### src/rtl/aes_pkg.sv
// Shared AES definitions used by the key-expansion datapath and its controller.
// Contents:
//   AES_NUM_ROUNDS - number of AES rounds (round keys 0..AES_NUM_ROUNDS)
//   AES_CNT_WIDTH  - width of the round counter
//   AES_WORD_WIDTH - width of one key/round-key word
//   ks_state_e     - key-schedule state codes, also seen by the datapath
//   aes_word_t     - one 32-bit key word
package aes_pkg;

    localparam int unsigned AES_NUM_ROUNDS = 10;
    localparam int unsigned AES_CNT_WIDTH  = 4;
    localparam int unsigned AES_WORD_WIDTH = 32;

    // The datapath decodes these codes directly, so they are fixed values
    // rather than a tool-chosen encoding.
    typedef enum logic [2:0] {
        KS_IDLE  = 3'b000,
        KS_LOAD  = 3'b001,
        KS_ROUND = 3'b010,
        KS_DONE  = 3'b100
    } ks_state_e;

    typedef logic [AES_WORD_WIDTH-1:0] aes_word_t;

endpackage

### src/rtl/aes_key_sched_ctrl.sv
// AES key-schedule controller: sequences the key-expansion datapath through
// LOAD (register the cipher key) and ROUND (issue round keys 0..NUM_ROUNDS),
// then pulses done for one cycle.
// Ports:
//   clk            - clock, rising edge
//   rst_n          - asynchronous active-low reset
//   start_in       - request to expand a new key (key words valid same cycle)
//   abort_in       - synchronous cancel of the running sequence
//   ready_out      - idle, start_in is accepted
//   FSM_core_out   - state code driving the datapath state input
//   core_count_out - round index driving the datapath counter input
//   rk_valid_out   - datapath round-key outputs hold round key core_count_out
//   busy_out       - sequence in progress (LOAD, ROUND or DONE)
//   done_out       - one-cycle pulse after the last round key
module aes_key_sched_ctrl
    import aes_pkg::*;
#(
    parameter int unsigned NUM_ROUNDS = AES_NUM_ROUNDS,
    parameter int unsigned CNT_WIDTH  = AES_CNT_WIDTH
) (
    input  logic                 clk,
    input  logic                 rst_n,
    input  logic                 start_in,
    input  logic                 abort_in,
    output logic                 ready_out,
    output logic [2:0]           FSM_core_out,
    output logic [CNT_WIDTH-1:0] core_count_out,
    output logic                 rk_valid_out,
    output logic                 busy_out,
    output logic                 done_out
);

    localparam logic [CNT_WIDTH-1:0] LAST_ROUND = CNT_WIDTH'(NUM_ROUNDS);
    localparam logic [CNT_WIDTH-1:0] CNT_ONE    = CNT_WIDTH'(1);

    ks_state_e            state_q, state_d;
    logic [CNT_WIDTH-1:0] count_q, count_d;

    // State register and round counter
    always_ff @(posedge clk or negedge rst_n) begin
        if (!rst_n) begin
            state_q <= KS_IDLE;
            count_q <= '0;
        end else begin
            state_q <= state_d;
            count_q <= count_d;
        end
    end

    // Next-state and next-count logic
    always_comb begin
        state_d = state_q;
        count_d = count_q;
        case (state_q)
            KS_IDLE: begin
                count_d = '0;
                if (start_in) begin
                    state_d = KS_LOAD;
                end
            end
            KS_LOAD: begin
                state_d = KS_ROUND;
                count_d = '0;
            end
            KS_ROUND: begin
                // Compare-before-increment keeps the counter from ever
                // passing LAST_ROUND or wrapping.
                if (count_q == LAST_ROUND) begin
                    state_d = KS_DONE;
                    count_d = '0;
                end else begin
                    count_d = count_q + CNT_ONE;
                end
            end
            KS_DONE: begin
                state_d = KS_IDLE;
                count_d = '0;
            end
            default: begin
                state_d = KS_IDLE;
                count_d = '0;
            end
        endcase
        // Abort wins in every state, including over a start in IDLE.
        if (abort_in) begin
            state_d = KS_IDLE;
            count_d = '0;
        end
    end

    // Output decode from registered state only
    always_comb begin
        ready_out    = 1'b0;
        busy_out     = 1'b0;
        rk_valid_out = 1'b0;
        done_out     = 1'b0;
        case (state_q)
            KS_IDLE:  ready_out = 1'b1;
            KS_LOAD:  busy_out  = 1'b1;
            KS_ROUND: begin
                busy_out     = 1'b1;
                rk_valid_out = 1'b1;
            end
            KS_DONE: begin
                busy_out = 1'b1;
                done_out = 1'b1;
            end
            default: ;
        endcase
    end

    assign FSM_core_out   = state_q;
    assign core_count_out = count_q;

endmodule

### config.mk
export PLATFORM = ihp-sg13g2
export DESIGN_NAME = aes_key_sched_ctrl
export DESIGN_NICKNAME = d
export VERILOG_FILES = /design/src/rtl/aes_pkg.sv /design/src/rtl/aes_key_sched_ctrl.sv
export SDC_FILE = /design/constraint.sdc
export NUM_CORES = 1
export LEC_CHECK = 0
export BUFFER_PORTS_ARGS = -buffer_cell sg13g2_buf_2
export CAP_MARGIN = 20
export CORE_AREA = 18 18 81 84
export DETAILED_ROUTE_END_ITERATION = 10
export DIE_AREA = 0 0 99 102
export HOLD_SLACK_MARGIN = 0.02
export PLACE_DENSITY = 0.31
export SETUP_SLACK_MARGIN = 0.2
export SKIP_CTS_REPAIR_TIMING = 1
export SKIP_LAST_GASP = 1
export SYNTH_ARGS = -nofsm -noshare
export SYNTH_HDL_FRONTEND = slang
export SYNTH_SLANG_ARGS = --single-unit
### constraint.sdc
create_clock -name clk -period 0.8 [get_ports clk]
set_input_delay 0.16 -clock clk [delete_from_list [all_inputs] [get_ports clk]]
set_output_delay 0.16 -clock clk [all_outputs]
set_load 0.03 [all_outputs]
### ihp-sg13g2_excerpts/config.mk
# Some lines of ihp-sg13g2/config.mk
# The design's config.mk overrides what is set with ?=.
export DONT_USE_CELLS += \
sg13g2_lgcp_1 \
sg13g2_sighold \
sg13g2_slgcp_1 \
sg13g2_dfrbp_2
export IO_PLACER_V ?= Metal2
export IO_PLACER_H ?= Metal3
export CORE_MARGIN ?= 17.5
export PLACE_DENSITY ?= 0.65
export MIN_ROUTING_LAYER    ?= Metal2
export MAX_ROUTING_LAYER    ?= Metal5
### ihp-sg13g2_excerpts/tech.lef
# Some lines of ihp-sg13g2/lef/sg13g2_tech.lef
LAYER Metal1
  TYPE ROUTING ;
  DIRECTION HORIZONTAL ;
  PITCH 0.42 ;
  WIDTH 0.16 ;
END Metal1
LAYER Metal2
  TYPE ROUTING ;
  DIRECTION VERTICAL ;
  PITCH 0.48 ;
  WIDTH 0.20 ;
END Metal2
LAYER Metal3
  TYPE ROUTING ;
  DIRECTION HORIZONTAL ;
  PITCH 0.42 ;
  WIDTH 0.20 ;
END Metal3
LAYER Metal4
  TYPE ROUTING ;
  DIRECTION VERTICAL ;
  PITCH 0.48 ;
  WIDTH 0.20 ;
END Metal4
LAYER Metal5
  TYPE ROUTING ;
  DIRECTION HORIZONTAL ;
  PITCH 0.42 ;
  WIDTH 0.20 ;
END Metal5
# Some lines of ihp-sg13g2/lef/sg13g2_stdcell.lef
SITE CoreSite
  CLASS CORE ;
  SIZE 0.48 BY 3.78 ;
END CoreSite
### ihp-sg13g2_excerpts/setRC.tcl
# Some lines of ihp-sg13g2/setRC.tcl
# kohm/um and pF/um, for estimates until the routed wires are extracted.
set_layer_rc -layer Metal2 -resistance 2.53519E-03 -capacitance 1.69121E-04
set_layer_rc -layer Metal3 -resistance 1.54329E-03 -capacitance 1.82832E-04
set_layer_rc -layer Metal4 -resistance 6.31424E-04 -capacitance 1.66454E-04
set_layer_rc -layer Metal5 -resistance 6.84051E-04 -capacitance 8.57431E-05
set_wire_rc -signal -resistance 2.07259E-03 -capacitance 1.73072E-04
set_wire_rc -clock -resistance 2.48603E-03 -capacitance 1.44812E-04
### ihp-sg13g2_excerpts/cells.lib
/* An excerpt, not the whole library; the values are those that the flow read. It holds, for a
   selection of cell families, the type with the most total area after synthesis of the first run.
   It also covers part of the worst setup path after layout of the first run. Some of that path's
   arcs have their delay table, with only the index points near the path's slews and loads. Of an
   arc's conditions, only those that set its delay on the path are kept. The other tables are
   samples, cut to their first index points. Everything else is left out. */
/* ihp-sg13g2/lib/sg13g2_stdcell_typ_1p20V_25C.lib */
library (sg13g2_stdcell_typ_1p20V_25C) {
  delay_model : table_lookup;
  capacitive_load_unit (1,pf);
  leakage_power_unit : "1pW";
  time_unit : "1ns";
  voltage_unit : "1V";
  nom_temperature : 25;
  nom_voltage : 1.2;
  operating_conditions (sg13g2_stdcell_typ_1p20V_25C) {
    process : 1;
    temperature : 25;
    voltage : 1.2;
  }
  power_lut_template (POWER_7x7ds1) {
    variable_1 : input_transition_time;
    variable_2 : total_output_net_capacitance;
  }
  lu_table_template (TIMING_DELAY_7x7ds1) {
    variable_1 : input_net_transition;
    variable_2 : total_output_net_capacitance;
  }
  power_lut_template (passive_POWER_7x1ds1) {
    variable_1 : input_transition_time;
  }
  cell (sg13g2_buf_2) {
    area : 9.072;
    pin (X) {
      direction : "output";
      function : "A";
      max_capacitance : 0.6;
      timing () {
        related_pin : "A";
        timing_sense : positive_unate;
        timing_type : combinational;
        cell_rise (TIMING_DELAY_7x7ds1) {
          index_1 ("0.0186, 0.0966, 0.174");
          index_2 ("0.001, 0.0468");
          values ( \
            "0.0560683, 0.126202", \
            "0.0935084, 0.164723", \
            "0.117733, 0.190429" \
          );
        }
      }
    }
    pin (A) {
      direction : "input";
      capacitance : 0.00261926;
    }
  }
  cell (sg13g2_dfrbpq_1) {
    area : 48.9888;
    cell_leakage_power : 510.516;
    pin (Q) {
      direction : "output";
      function : "IQ";
      max_capacitance : 0.3;
    }
    pin (CLK) {
      direction : "input";
      capacitance : 0.00276968;
      internal_power () {
        rise_power (passive_POWER_7x1ds1) {
          index_1 ("0.0186, 0.0966, 0.174");
          values ( \
            "0.0110468, 0.0106605, 0.0106869" \
          );
        }
      }
    }
    pin (D) {
      direction : "input";
      capacitance : 0.00141962;
    }
    pin (RESET_B) {
      direction : "input";
      capacitance : 0.00508666;
    }
    ff (IQ,IQN) {
      clear : "RESET_B'";
      clocked_on : "CLK";
      next_state : "D";
    }
  }
  cell (sg13g2_dfrbpq_2) {
    area : 50.8032;
    pin (Q) {
      direction : "output";
      function : "IQ";
      max_capacitance : 0.6;
      timing () {
        related_pin : "CLK";
        timing_sense : non_unate;
        timing_type : rising_edge;
        cell_fall (TIMING_DELAY_7x7ds1) {
          index_1 ("0.0186, 0.0966");
          index_2 ("0.001, 0.0468");
          values ( \
            "0.166796, 0.229169", \
            "0.204373, 0.266674" \
          );
        }
      }
    }
    pin (CLK) {
      direction : "input";
      capacitance : 0.00277906;
    }
    pin (D) {
      direction : "input";
      capacitance : 0.00142328;
    }
    pin (RESET_B) {
      direction : "input";
      capacitance : 0.00513072;
    }
    ff (IQ,IQN) {
      clear : "RESET_B'";
      clocked_on : "CLK";
      next_state : "D";
    }
  }
  cell (sg13g2_inv_1) {
    area : 5.4432;
    pin (Y) {
      direction : "output";
      function : "!(A)";
      max_capacitance : 0.3;
      timing () {
        related_pin : "A";
        timing_sense : negative_unate;
        timing_type : combinational;
        cell_rise (TIMING_DELAY_7x7ds1) {
          index_1 ("0.0186, 0.0966");
          index_2 ("0.001, 0.0234");
          values ( \
            "0.0205647, 0.0848969", \
            "0.0398334, 0.127379" \
          );
        }
      }
    }
    pin (A) {
      direction : "input";
      capacitance : 0.00286745;
    }
  }
  cell (sg13g2_nand3b_1) {
    area : 12.7008;
    cell_leakage_power : 134.524;
    pin (Y) {
      direction : "output";
      function : "!(!A_N*B*C)";
      max_capacitance : 0.3;
      timing () {
        related_pin : "C";
        timing_sense : negative_unate;
        timing_type : combinational;
        cell_fall (TIMING_DELAY_7x7ds1) {
          index_1 ("0.0186, 0.0966");
          index_2 ("0.001, 0.0234");
          values ( \
            "0.0602347, 0.196311", \
            "0.0852217, 0.226951" \
          );
        }
      }
      internal_power () {
        related_pin : "C";
        rise_power (POWER_7x7ds1) {
          index_1 ("0.0186, 0.0966, 0.174");
          index_2 ("0.001, 0.0234");
          values ( \
            "0.0024699, 0.00248709", \
            "0.00226343, 0.00238221", \
            "0.00232985, 0.00232263" \
          );
        }
      }
    }
    pin (A_N) {
      direction : "input";
      capacitance : 0.00222256;
    }
    pin (B) {
      direction : "input";
      capacitance : 0.00297309;
    }
    pin (C) {
      direction : "input";
      capacitance : 0.00298984;
    }
  }
  cell (sg13g2_nor2b_1) {
    area : 9.072;
    cell_leakage_power : 130.258;
    pin (Y) {
      direction : "output";
      function : "!(A+!B_N)";
      max_capacitance : 0.3;
    }
    pin (A) {
      direction : "input";
      capacitance : 0.00292348;
    }
    pin (B_N) {
      direction : "input";
      capacitance : 0.00226593;
    }
  }
  cell (sg13g2_o21ai_1) {
    area : 9.072;
    cell_leakage_power : 126.64;
    pin (Y) {
      direction : "output";
      function : "!((A1+A2)*B1)";
      max_capacitance : 0.3;
      timing () {
        related_pin : "B1";
        timing_sense : negative_unate;
        timing_type : combinational;
        when : "(!A1 * A2)";
        cell_rise (TIMING_DELAY_7x7ds1) {
          index_1 ("0.0186, 0.0966");
          index_2 ("0.001, 0.0234, 0.039");
          values ( \
            "0.0262113, 0.103863, 0.156151", \
            "0.049992, 0.147256, 0.200681" \
          );
        }
      }
    }
    pin (A1) {
      direction : "input";
      capacitance : 0.00337155;
    }
    pin (A2) {
      direction : "input";
      capacitance : 0.0033406;
    }
    pin (B1) {
      direction : "input";
      capacitance : 0.00320963;
    }
  }
  cell (sg13g2_xnor2_1) {
    area : 14.5152;
    cell_leakage_power : 194.767;
    pin (Y) {
      direction : "output";
      function : "!(A^B)";
      max_capacitance : 0.3;
    }
    pin (A) {
      direction : "input";
      capacitance : 0.00562179;
    }
    pin (B) {
      direction : "input";
      capacitance : 0.00508831;
    }
  }
}
# == The excerpt's cells in the synthesized netlist of the first run ==
# synth_cells_by_type
lib_cell,count,total_area_um2
dfrbpq_1,7,342.9
nand3b_1,3,38.1
nor2b_1,4,36.3
xnor2_1,2,29.0
o21ai_1,3,27.2
inv_1,3,16.3
other types (10),18,168.7
total,40,658.6

# == Cell delays on the worst setup path of the routed design of the first run ==
# Extracted parasitics: loads include the wires, and delays are computed at the effective capacitance, not at the whole load.
# layout_path_start
path_kind,reg2out
launch_clock_arrival_ns,0.1473
# layout_path_arcs
lib_cell,pins,edge_in_out,wire_delay_in_ns,in_slew_ns,fanout,output_load_pF,arc_delay_ns
dfrbpq_2,CLK to Q,rise to fall,0.0000,0.0427,6,0.0279,0.2149
inv_1,A to Y,fall to rise,0.0003,0.0552,2,0.0109,0.0629
nand3b_1,C to Y,rise to fall,0.0001,0.0568,1,0.0039,0.0902
o21ai_1,B1 to Y,fall to rise,0.0000,0.0638,1,0.0043,0.0532
buf_2,A to X,rise to rise,0.0000,0.0809,1,0.0324,0.1343
# layout_path_end
arrival_ns,0.7037
required_ns,0.6400
path_slack_ns,-0.0637

==> results of run 1 <==
[cells by family after synthesis]
| logic type | count (synthesis) | synth area share [%] |
|---|---|---|
| xor+xnor | 3 | 6.61 |
| flops | 7 | 52.1 |
| compound gates | 6 | 8.82 |
| buf+inv | 3 | 2.48 |
| simple gates | 21 | 30.0 |
[routing by layer]
metal / GRT usage, % / share of wire, %
Metal5: 0 / 0
Metal2: 4.75 / 49
Metal4: 0 / 0
Metal3: 3.94 / 51
[registers in the layout (all words and copies together) (netlist names)]
register / flops
core_count_out: 4
FSM_core_out: 3
[metrics by stage]
stage	power, uW	worst slack, ns	std cells	setup TNS, ns
final	756	-0.0637	72	-0.182
after global routing	789	-0.142	72	-0.426
after CTS	744	-0.0841	60	-0.212
after detailed placement	587	0.0754	56	0
after global placement	589	0.0411	56	0
after floorplan	550	0.0110	40	0
[tightest hold or removal path, stage by stage]
cell	delay, ns
buf_2	0.06
nor2b_1	0.03
and2_1	0.07
[cell usage in the layout (no fill, tap or decap)]
cell,count
dfrbpq_2,7
nor2_1,1
xnor2_1,2
or2_1,1
nor3_2,2
buf_4,2
and2_1,1
o21ai_1,3
nor3_1,2
a21o_1,1
nor2b_1,4
a21oi_1,2
buf_2,10
xor2_1,1
nand2b_1,3
nor2_2,2
nand2_1,1
buf_1,13
inv_1,4
nand3b_1,3
and2_2,1
buf_8,6
[worst max-delay path by stage]
stage                                           start                     endpoint  slack [ns]  cells after the start
after floorplan           FSM_core_out[1]$_DFFE_PN0P_                     busy_out        0.01                      2
after global placement    FSM_core_out[0]$_DFFE_PN0P_  core_count_out[1]$_DFF_PN0_        0.04                      4
after detailed placement  FSM_core_out[0]$_DFFE_PN0P_  core_count_out[0]$_DFF_PN0_        0.08                      4
after CTS                 FSM_core_out[1]$_DFFE_PN0P_                     busy_out       -0.08                      3
after global routing      FSM_core_out[2]$_DFFE_PN0P_                     busy_out       -0.14                      4
final                     FSM_core_out[2]$_DFFE_PN0P_                     busy_out       -0.06                      4
[layout make-up]
cell class,count,area (um2)
Fill cell,286,2960
Clock inverter,1,5.44
Timing Repair Buffer,28,328
Inverter,3,16.3
Sequential cell,7,356
Multi-Input combinational cell,30,319
Clock buffer,3,27.2
[where the power goes]
group / internal (uW) / total [uW] / switching [uW]
logic: 50.8 / 103 / 51.7
clock network: 77.7 / 158 / 79.8
registers: 486 / 496 / 9.38
==> impl_metrics.env, run 1 <==
export IMPL_crit_fanout=6
export IMPL_overflow=0
export IMPL_post_synth_top_area_cell="dfrbpq_1"
export IMPL_holdWs_ns=0.202
export IMPL_drive_above_1_share_pct=41.7
export IMPL_rsz0062_at_grt="yes"
export IMPL_status="finished with violations"
export IMPL_die_h_um=102
export IMPL_tritoncts="done"
export IMPL_clk_path_buf_depth=2
export IMPL_critPathKind="register to primary output"
export IMPL_synthTopCellsByCount="dfrbpq_1, nor2b_1, nor3_1"
export IMPL_antenna_cells=0
export IMPL_hold_path_class="primary input to register"
export IMPL_hpwl_um=1100
export IMPL_grt_max_degree=9
export IMPL_first_global_vias=368
export IMPL_ios=15
export IMPL_critPathLaunchType="register"
export IMPL_synth_cells=40
export IMPL_gp_congestion=0.476
export IMPL_min_period_ns=0.864
export IMPL_die_w_um=99
export IMPL_postRouteWirelength_um=1430
export IMPL_drv_cap=0
export IMPL_synth_top_cell_area_share_pct=52.1
export IMPL_max_freq_mhz=1160
export IMPL_grt_util_all_layers_pct=2.16
export IMPL_crit_buf_inv=2
export IMPL_fin_nets=77
export IMPL_wl_metal2_um=701
export IMPL_hold_path_end="FSM_core_out[0]$_DFFE_PN0P_"
export IMPL_cp_slowest_stage_delay_ns=0.21
export IMPL_vias=343
export IMPL_worst_pin_slew_ns=0.109
export IMPL_clk_pin_slew_ns=0.05
export IMPL_dieArea_um2=10100
export IMPL_yosysMostFrequentCell="dfrbpq_1"
export IMPL_rows=17
export IMPL_syn_area_um2=659
export IMPL_layout_setup_ws_ns=-0.0637
export IMPL_synth_seq_area_share_pct=52.1
export IMPL_metal4WireLength_um=0
export IMPL_synth_area_per_cell_um2=16.5
export IMPL_drt_pass1_iter_count=2
export IMPL_crit_required_ns=0.64
export IMPL_finalCritPeriodShare_pct=108
export IMPL_drtIter0Drc=6
export IMPL_fin_area_um2=1050
export IMPL_numCtsBuffers=3
export IMPL_area_growth_syn_to_layout_pct=59.8
export IMPL_drc=0
export IMPL_synthTopCellsByArea="dfrbpq_1, nand3b_1, nor2b_1, nor3_1, xnor2_1"
export IMPL_cellPowerDensity_nw_per_um2=718
export IMPL_crit_slowest_cell="dfrbpq_2"
export IMPL_grt_pass1_wl_um=2280
export IMPL_drv_fanout=0
export IMPL_antenna_found_initial=0
export IMPL_drtAntennaViolNets=0
export IMPL_start_util_pct=16.4
export IMPL_wl_metal3_um=732
export IMPL_worstSetupEndpointType="primary output"
export IMPL_cts_max_level=1
export IMPL_violations="negative setup slack"
export IMPL_ys_seq_elements=7
export IMPL_clock_skew_ns=0.00325
export IMPL_slew_viol_final=0
export IMPL_syn_num_nets=44
export IMPL_finalSetupViolations=4
export IMPL_placed_cell_area_um2=833
export IMPL_rrSetupSlack_ns=0.10
export IMPL_r2r_end="core_count_out[0]$_DFF_PN0_"
export IMPL_min_path_cells=3
export IMPL_p_leak_uw=0.191
export IMPL_nWellTaps=0
export IMPL_ir_drop_mv=4.61
export IMPL_cp_arrival_ns=0.70
export IMPL_cts_root_buf="buf_2"
export IMPL_via_per_inst=4.76
export IMPL_relSlewSlack_pct=95.7
export IMPL_wl_per_cell_um=19.9
export IMPL_io_buffers=14
export IMPL_synthFlopType="dfrbpq_1"
export IMPL_core_um2=4010
export IMPL_cp_cell_sequence="inv_1, nand3b_1, o21ai_1, buf_2"
export IMPL_insertion_delay_ns=0.15
export IMPL_yosys_cell_types_count=16
export IMPL_reg2reg_depth=4
export IMPL_cts_sink_count=7
export IMPL_final_util_pct=26.2
export IMPL_crit_family="flip-flops"
export IMPL_hold_violations=0
export IMPL_hold_start="abort_in"
export IMPL_r2r_start="FSM_core_out[0]$_DFFE_PN0P_"
export IMPL_yosysWarnings=1
No activity file was read; power rests on OpenSTA's default activity.
==> inputs of run 2 (changes only) <==
Settings changed: ABC_AREA set to 1, PLACE_DENSITY 0.31 to 0.3.
==> impl_metrics.env, run 2 <==
export IMPL_critPathKind="register to primary output"
export IMPL_drtIter0Drc=10
export IMPL_core_um2=4010
export IMPL_numCtsBuffers=3
export IMPL_synth_xor_area_share_pct=4.65
export IMPL_cellPowerDensity_nw_per_um2=768
export IMPL_yosys_area_share_simple_pct=29.9
export IMPL_fill_cells=294
export IMPL_ios=15
export IMPL_cts_sink_count=7
export IMPL_drv_cap=0
export IMPL_worstSetupEndpointType="primary output"
export IMPL_io_buffers=14
export IMPL_antenna_found_initial=0
export IMPL_dieArea_um2=10100
export IMPL_rows=17
export IMPL_grt_max_degree=8
export IMPL_cts_max_level=1
export IMPL_gp_congestion=0.479
export IMPL_status="finished with violations"
export IMPL_hold_path_class="primary input to register"
export IMPL_die_w_um=99
export IMPL_final_common_cell="buf_1"
export IMPL_hpwl_um=1110
export IMPL_ys_seq_elements=7
export IMPL_p_leak_uw=0.190
export IMPL_relSlewSlack_pct=93.0
export IMPL_critPathLaunchType="register"
export IMPL_yosysMostFrequentCell="inv_1"
export IMPL_ir_drop_mv=3.22
export IMPL_synthTopCellsByArea="dfrbpq_1, inv_1, nand3_1, nand3b_1, nand2_2"
export IMPL_cp_arrival_ns=0.69
export IMPL_antenna_cells=0
export IMPL_postRouteWirelength_um=1450
export IMPL_yosys_cell_types_count=16
export IMPL_violations="negative setup slack"
export IMPL_finalPower_uw=793
export IMPL_crit_buf_inv=1
export IMPL_area_growth_syn_to_layout_pct=65.4
export IMPL_wl_per_cell_um=21.0
export IMPL_drc=0
export IMPL_drt_pass1_iter_count=4
export IMPL_mostFrequentLayoutCells="buf_1, buf_2, inv_1, buf_8, dfrbpq_2"
export IMPL_first_global_vias=327
export IMPL_drv_fanout=0
export IMPL_clock_skew_ns=0.00142
export IMPL_post_synth_top_area_cell="dfrbpq_1"
export IMPL_fin_nets=74
export IMPL_syn_num_nets=42
export IMPL_hold_violations=0
export IMPL_cp_slowest_stage_delay_ns=0.20
export IMPL_synth_comb_area_leader="simple AND/OR/NAND/NOR gates"
export IMPL_rsz0062_at_grt="yes"
export IMPL_drtAntennaViolNets=0
export IMPL_synthFlopType="dfrbpq_1"
export IMPL_setup_tns_ns=-0.0976
export IMPL_insertion_delay_ns=0.15
export IMPL_layout_setup_ws_ns=-0.0490
export IMPL_finalCritPeriodShare_pct=106
export IMPL_crit_fanout=4
export IMPL_muxShareOfSynthArea_pct=0
export IMPL_clk_path_buf_depth=2
export IMPL_clk_pin_slew_ns=0.05
export IMPL_synth_seq_area_share_pct=54.9
export IMPL_cp_cell_sequence="nor2_2, nand2_2, nand3_1, buf_2"
export IMPL_yosysWarnings=1
export IMPL_cts_root_buf="buf_2"
export IMPL_drive_above_1_share_pct=46.4
export IMPL_nWellTaps=0
export IMPL_synth_cells=38
export IMPL_largest_reg_flops=4
export IMPL_crit_family="simple AND/OR/NAND/NOR gates"
export IMPL_syn_area_um2=624
export IMPL_via_per_inst=4.64
export IMPL_die_h_um=102
export IMPL_synth_top_cell_area_share_pct=54.9
export IMPL_overflow=0
export IMPL_synthTopCellsByCount="inv_1, dfrbpq_1, nand3_1, nor2_1"
export IMPL_tritoncts="done"
export IMPL_crit_slowest_cell="dfrbpq_2"
export IMPL_grt_pass1_wl_um=2190
export IMPL_crit_required_ns=0.64
export IMPL_slew_viol_final=0
export IMPL_grt_util_all_layers_pct=2.14
export IMPL_vias=320
export IMPL_start_util_pct=15.6
export IMPL_max_freq_mhz=1180
export IMPL_synth_area_per_cell_um2=16.4
export IMPL_min_period_ns=0.849
export IMPL_finalSetupViolations=4
export IMPL_synth_compound_area_share_pct=3.49
export IMPL_worst_pin_slew_ns=0.175
run 2: cell families (layout without fill, tap and decap cells):
kind of cell / after synthesis / after routing
simple gates: 19 / 19
buf+inv: 8 / 39
flops: 7 / 7
compound gates: 2 / 2
xor+xnor: 2 / 2
run 2: path summary, 6_finish.rpt:
path                                              from                           to  slack, ns  cells after the start
max in group asynchronous                        rst_n  core_count_out[2]$_DFF_PN0_       0.53                      1
min                                           abort_in  FSM_core_out[1]$_DFFE_PN0P_       0.17                      2
min reg2reg                FSM_core_out[0]$_DFFE_PN0P_  FSM_core_out[0]$_DFFE_PN0P_       0.35                      3
min in group asynchronous                        rst_n  core_count_out[1]$_DFF_PN0_       0.25                      1
max reg2reg                FSM_core_out[2]$_DFFE_PN0P_  core_count_out[3]$_DFF_PN0_          0                      6
max                        FSM_core_out[2]$_DFFE_PN0P_                     busy_out      -0.05                      4
run 2: layer usage:
layer | up-vias | global-route usage, % | wire length [um]
Metal2 | 131 | 4.42 | 625
Metal4 | 0 | 0 | 0
Metal3 | 0 | 4.12 | 826
Metal1 | 189 | - | -
Metal5 | - | 0 | 0
run 2: per-stage QoR:
| stage | hold slack, ns | cell area [um2] | utilization [%] | std cells | setup WS [ns] |
|---|---|---|---|---|---|
| floorplan | 0.242 | 637 | - | 38 | 0.0505 |
| global placement | 0.294 | 771 | 19.2 | 53 | 0.0543 |
| detailed placement | 0.294 | 771 | 19.2 | 53 | 0.0610 |
| CTS | 0.161 | 804 | 20.0 | 57 | -0.0926 |
| global route | 0.158 | 1030 | 25.7 | 69 | -0.110 |
| finish | 0.165 | 1030 | 25.7 | 69 | -0.0490 |
run 2: area by class of cell:
type	instances	area [um2]	area share, %
Clock buffer	3	27.2	2.64
Timing Repair Buffer	27	341	33.0
Sequential cell	7	352	34.1
Multi-Input combinational cell	23	256	24.8
Clock inverter	1	5.44	0.527
Inverter	8	50.8	4.92
run 2: power by group:
group,total [uW],switching (uW),internal [uW]
Sequential,494,7.66,487
Clock,161,82.8,77.8
Combinational,138,67.1,70.5
Total,793,158,635
==> inputs of run 3 (changes only) <==
Settings changed: BUFFER_PORTS_ARGS -buffer_cell sg13g2_buf_2 to unset, DONT_BUFFER_PORTS set to 1, GPL_TIMING_DRIVEN set to 0.
==> impl_metrics.env, run 3 (synthesis gave the netlist of run 2 again) <==
export IMPL_grt_max_degree=8
export IMPL_overflow=0
export IMPL_io_buffers=0
export IMPL_clock_skew_ns=0.000216
export IMPL_drv_fanout=0
export IMPL_ir_drop_mv=5.35
export IMPL_grt_util_all_layers_pct=2.17
export IMPL_reg2reg_depth=6
export IMPL_internal_power_uw=587
export IMPL_grt_pass1_wl_um=2180
export IMPL_hpwl_um=1060
export IMPL_drc=0
export IMPL_drtIter0Drc=11
export IMPL_largest_reg_flops=4
export IMPL_cts_root_buf="buf_2"
export IMPL_area_growth_syn_to_layout_pct=21.5
export IMPL_worst_pin_slew_ns=0.441
export IMPL_critPathKind="register to primary output"
export IMPL_relSlewSlack_pct=82.4
export IMPL_cp_arrival_ns=0.79
export IMPL_rows=17
export IMPL_clk_pin_slew_ns=0.05
export IMPL_fin_area_um2=758
export IMPL_p_leak_uw=0.203
export IMPL_fill_cells=300
export IMPL_die_h_um=102
export IMPL_wl_per_cell_um=28.2
export IMPL_layout_setup_ws_ns=-0.154
export IMPL_finalCritPeriodShare_pct=119
export IMPL_cp_slowest_stage_delay_ns=0.27
export IMPL_worstSetupEndpointType="primary output"
export IMPL_drv_cap=0
export IMPL_vias=270
export IMPL_crit_family="simple AND/OR/NAND/NOR gates"
export IMPL_fin_nets=55
export IMPL_finalSetupViolations=10
export IMPL_hold_start="abort_in"
export IMPL_min_period_ns=0.954
export IMPL_tritoncts="done"
export IMPL_via_per_inst=5.40
export IMPL_crit_fanout=5
export IMPL_mostFrequentLayoutCells="buf_1, dfrbpq_2, inv_1, nor2_2, buf_2"
export IMPL_fin_cells=50
export IMPL_numCtsBuffers=3
export IMPL_clkPwrFrac_pct=22.1
export IMPL_critPathLaunchType="register"
export IMPL_drt_pass1_iter_count=2
export IMPL_nWellTaps=0
export IMPL_rrSetupSlack_ns=-0.07
export IMPL_pre_cts_ws_ns=-0.0205
export IMPL_switchingPower_uw=143
export IMPL_insertion_delay_ns=0.15
export IMPL_drive_above_1_share_pct=40.0
export IMPL_p_sw_share_pct=19.6
export IMPL_r2r_start="FSM_core_out[2]$_DFFE_PN0P_"
export IMPL_setup_tns_ns=-0.722
export IMPL_cp_cell_sequence="nand3b_1, nand3_1"
export IMPL_dieArea_um2=10100
export IMPL_crit_slowest_cell="nand3_1"
export IMPL_seq_power_share_pct=69.4
export IMPL_hold_path_end="FSM_core_out[1]$_DFFE_PN0P_"
export IMPL_drtAntennaViolNets=0
export IMPL_crit_buf_inv=0
export IMPL_dp_cells=38
export IMPL_ios=15
export IMPL_hold_path_class="primary input to register"
export IMPL_cts_sink_count=7
export IMPL_rsz0062_at_grt="yes"
export IMPL_start_util_pct=15.6
export IMPL_antenna_found_initial=0
export IMPL_antenna_cells=0
export IMPL_gp_congestion=0.482
export IMPL_max_freq_mhz=1050
export IMPL_r2r_end="core_count_out[3]$_DFF_PN0_"
export IMPL_hold_violations=0
export IMPL_die_w_um=99
export IMPL_cts_max_level=1
export IMPL_crit_required_ns=0.64
export IMPL_violations="negative setup slack"
export IMPL_cellPowerDensity_nw_per_um2=963
export IMPL_first_global_vias=289
export IMPL_min_path_cells=1
export IMPL_status="finished with violations"
export IMPL_core_um2=4010
export IMPL_clk_path_buf_depth=2
export IMPL_postRouteWirelength_um=1410
export IMPL_placed_cell_area_um2=637
export IMPL_pwr_share_comb_pct=8.5
export IMPL_final_common_cell="buf_1"
export IMPL_slew_viol_final=0
-- run 3: cell count changes in the layout (fill, tap and decap cells not counted), moves of 2 or more --
cell    before  now
buf_8        7    0
buf_1       12    7
buf_2        8    4
nor2_1       3    1
buf_4        3    0
nor2_2       2    4
inv_4        1    3
-- run 3: metal layers --
metal | global-route usage (%) | part of all wire [%] | wire length, um
Metal2 | 3.90 | 40 | 564
Metal5 | 0 | 0 | 0
Metal3 | 4.65 | 60 | 847
Metal4 | 0 | 0 | 0
-- run 3: per-stage QoR --
stage | total power, uW | hold WS, ns | util, %
floorplan | 552 | 0.242 | -
global placement | 563 | 0.252 | 15.9
detailed placement | 563 | 0.251 | 15.9
CTS | 726 | 0.0822 | 16.7
global route | 774 | 0.0696 | 18.9
finish | 731 | 0.0881 | 18.9
-- run 3: power groups by stage --
stage / Sequential, uW / Clock, uW / Combinational, uW
finish: 507 / 161 / 62.4
detailed placement: 513 / 0 / 49.5
global route: 507 / 197 / 70.1
global placement: 513 / 0 / 49.6
CTS: 506 / 171 / 49.5
floorplan: 510 / 0 / 42.1
-- run 3: area by class of cell --
class / instances / area, um2 / share of cell area, %
clock buffer: 3 / 27.2 / 3.59
clock inverter: 1 / 5.44 / 0.718
sequential: 7 / 354 / 46.7
multi-input combinational: 23 / 252 / 33.3
timing repair buffer: 8 / 59.9 / 7.89
inverter: 8 / 59.9 / 7.89
-- run 3: worst max path at each step --
stage                             endpoint  slack, ns  depth (start not counted)                   startpoint
2_1_floorplan                     busy_out       0.05                          3  FSM_core_out[0]$_DFFE_PN0P_
3_3_place_gp   FSM_core_out[2]$_DFFE_PN0P_      -0.04                          5  FSM_core_out[0]$_DFFE_PN0P_
3_5_place_dp   FSM_core_out[2]$_DFFE_PN0P_      -0.02                          5  FSM_core_out[0]$_DFFE_PN0P_
4_1_cts                           busy_out      -0.20                          3  FSM_core_out[0]$_DFFE_PN0P_
5_1_grt                           busy_out      -0.21                          3  FSM_core_out[1]$_DFFE_PN0P_
6_report                          busy_out      -0.15                          2  FSM_core_out[2]$_DFFE_PN0P_
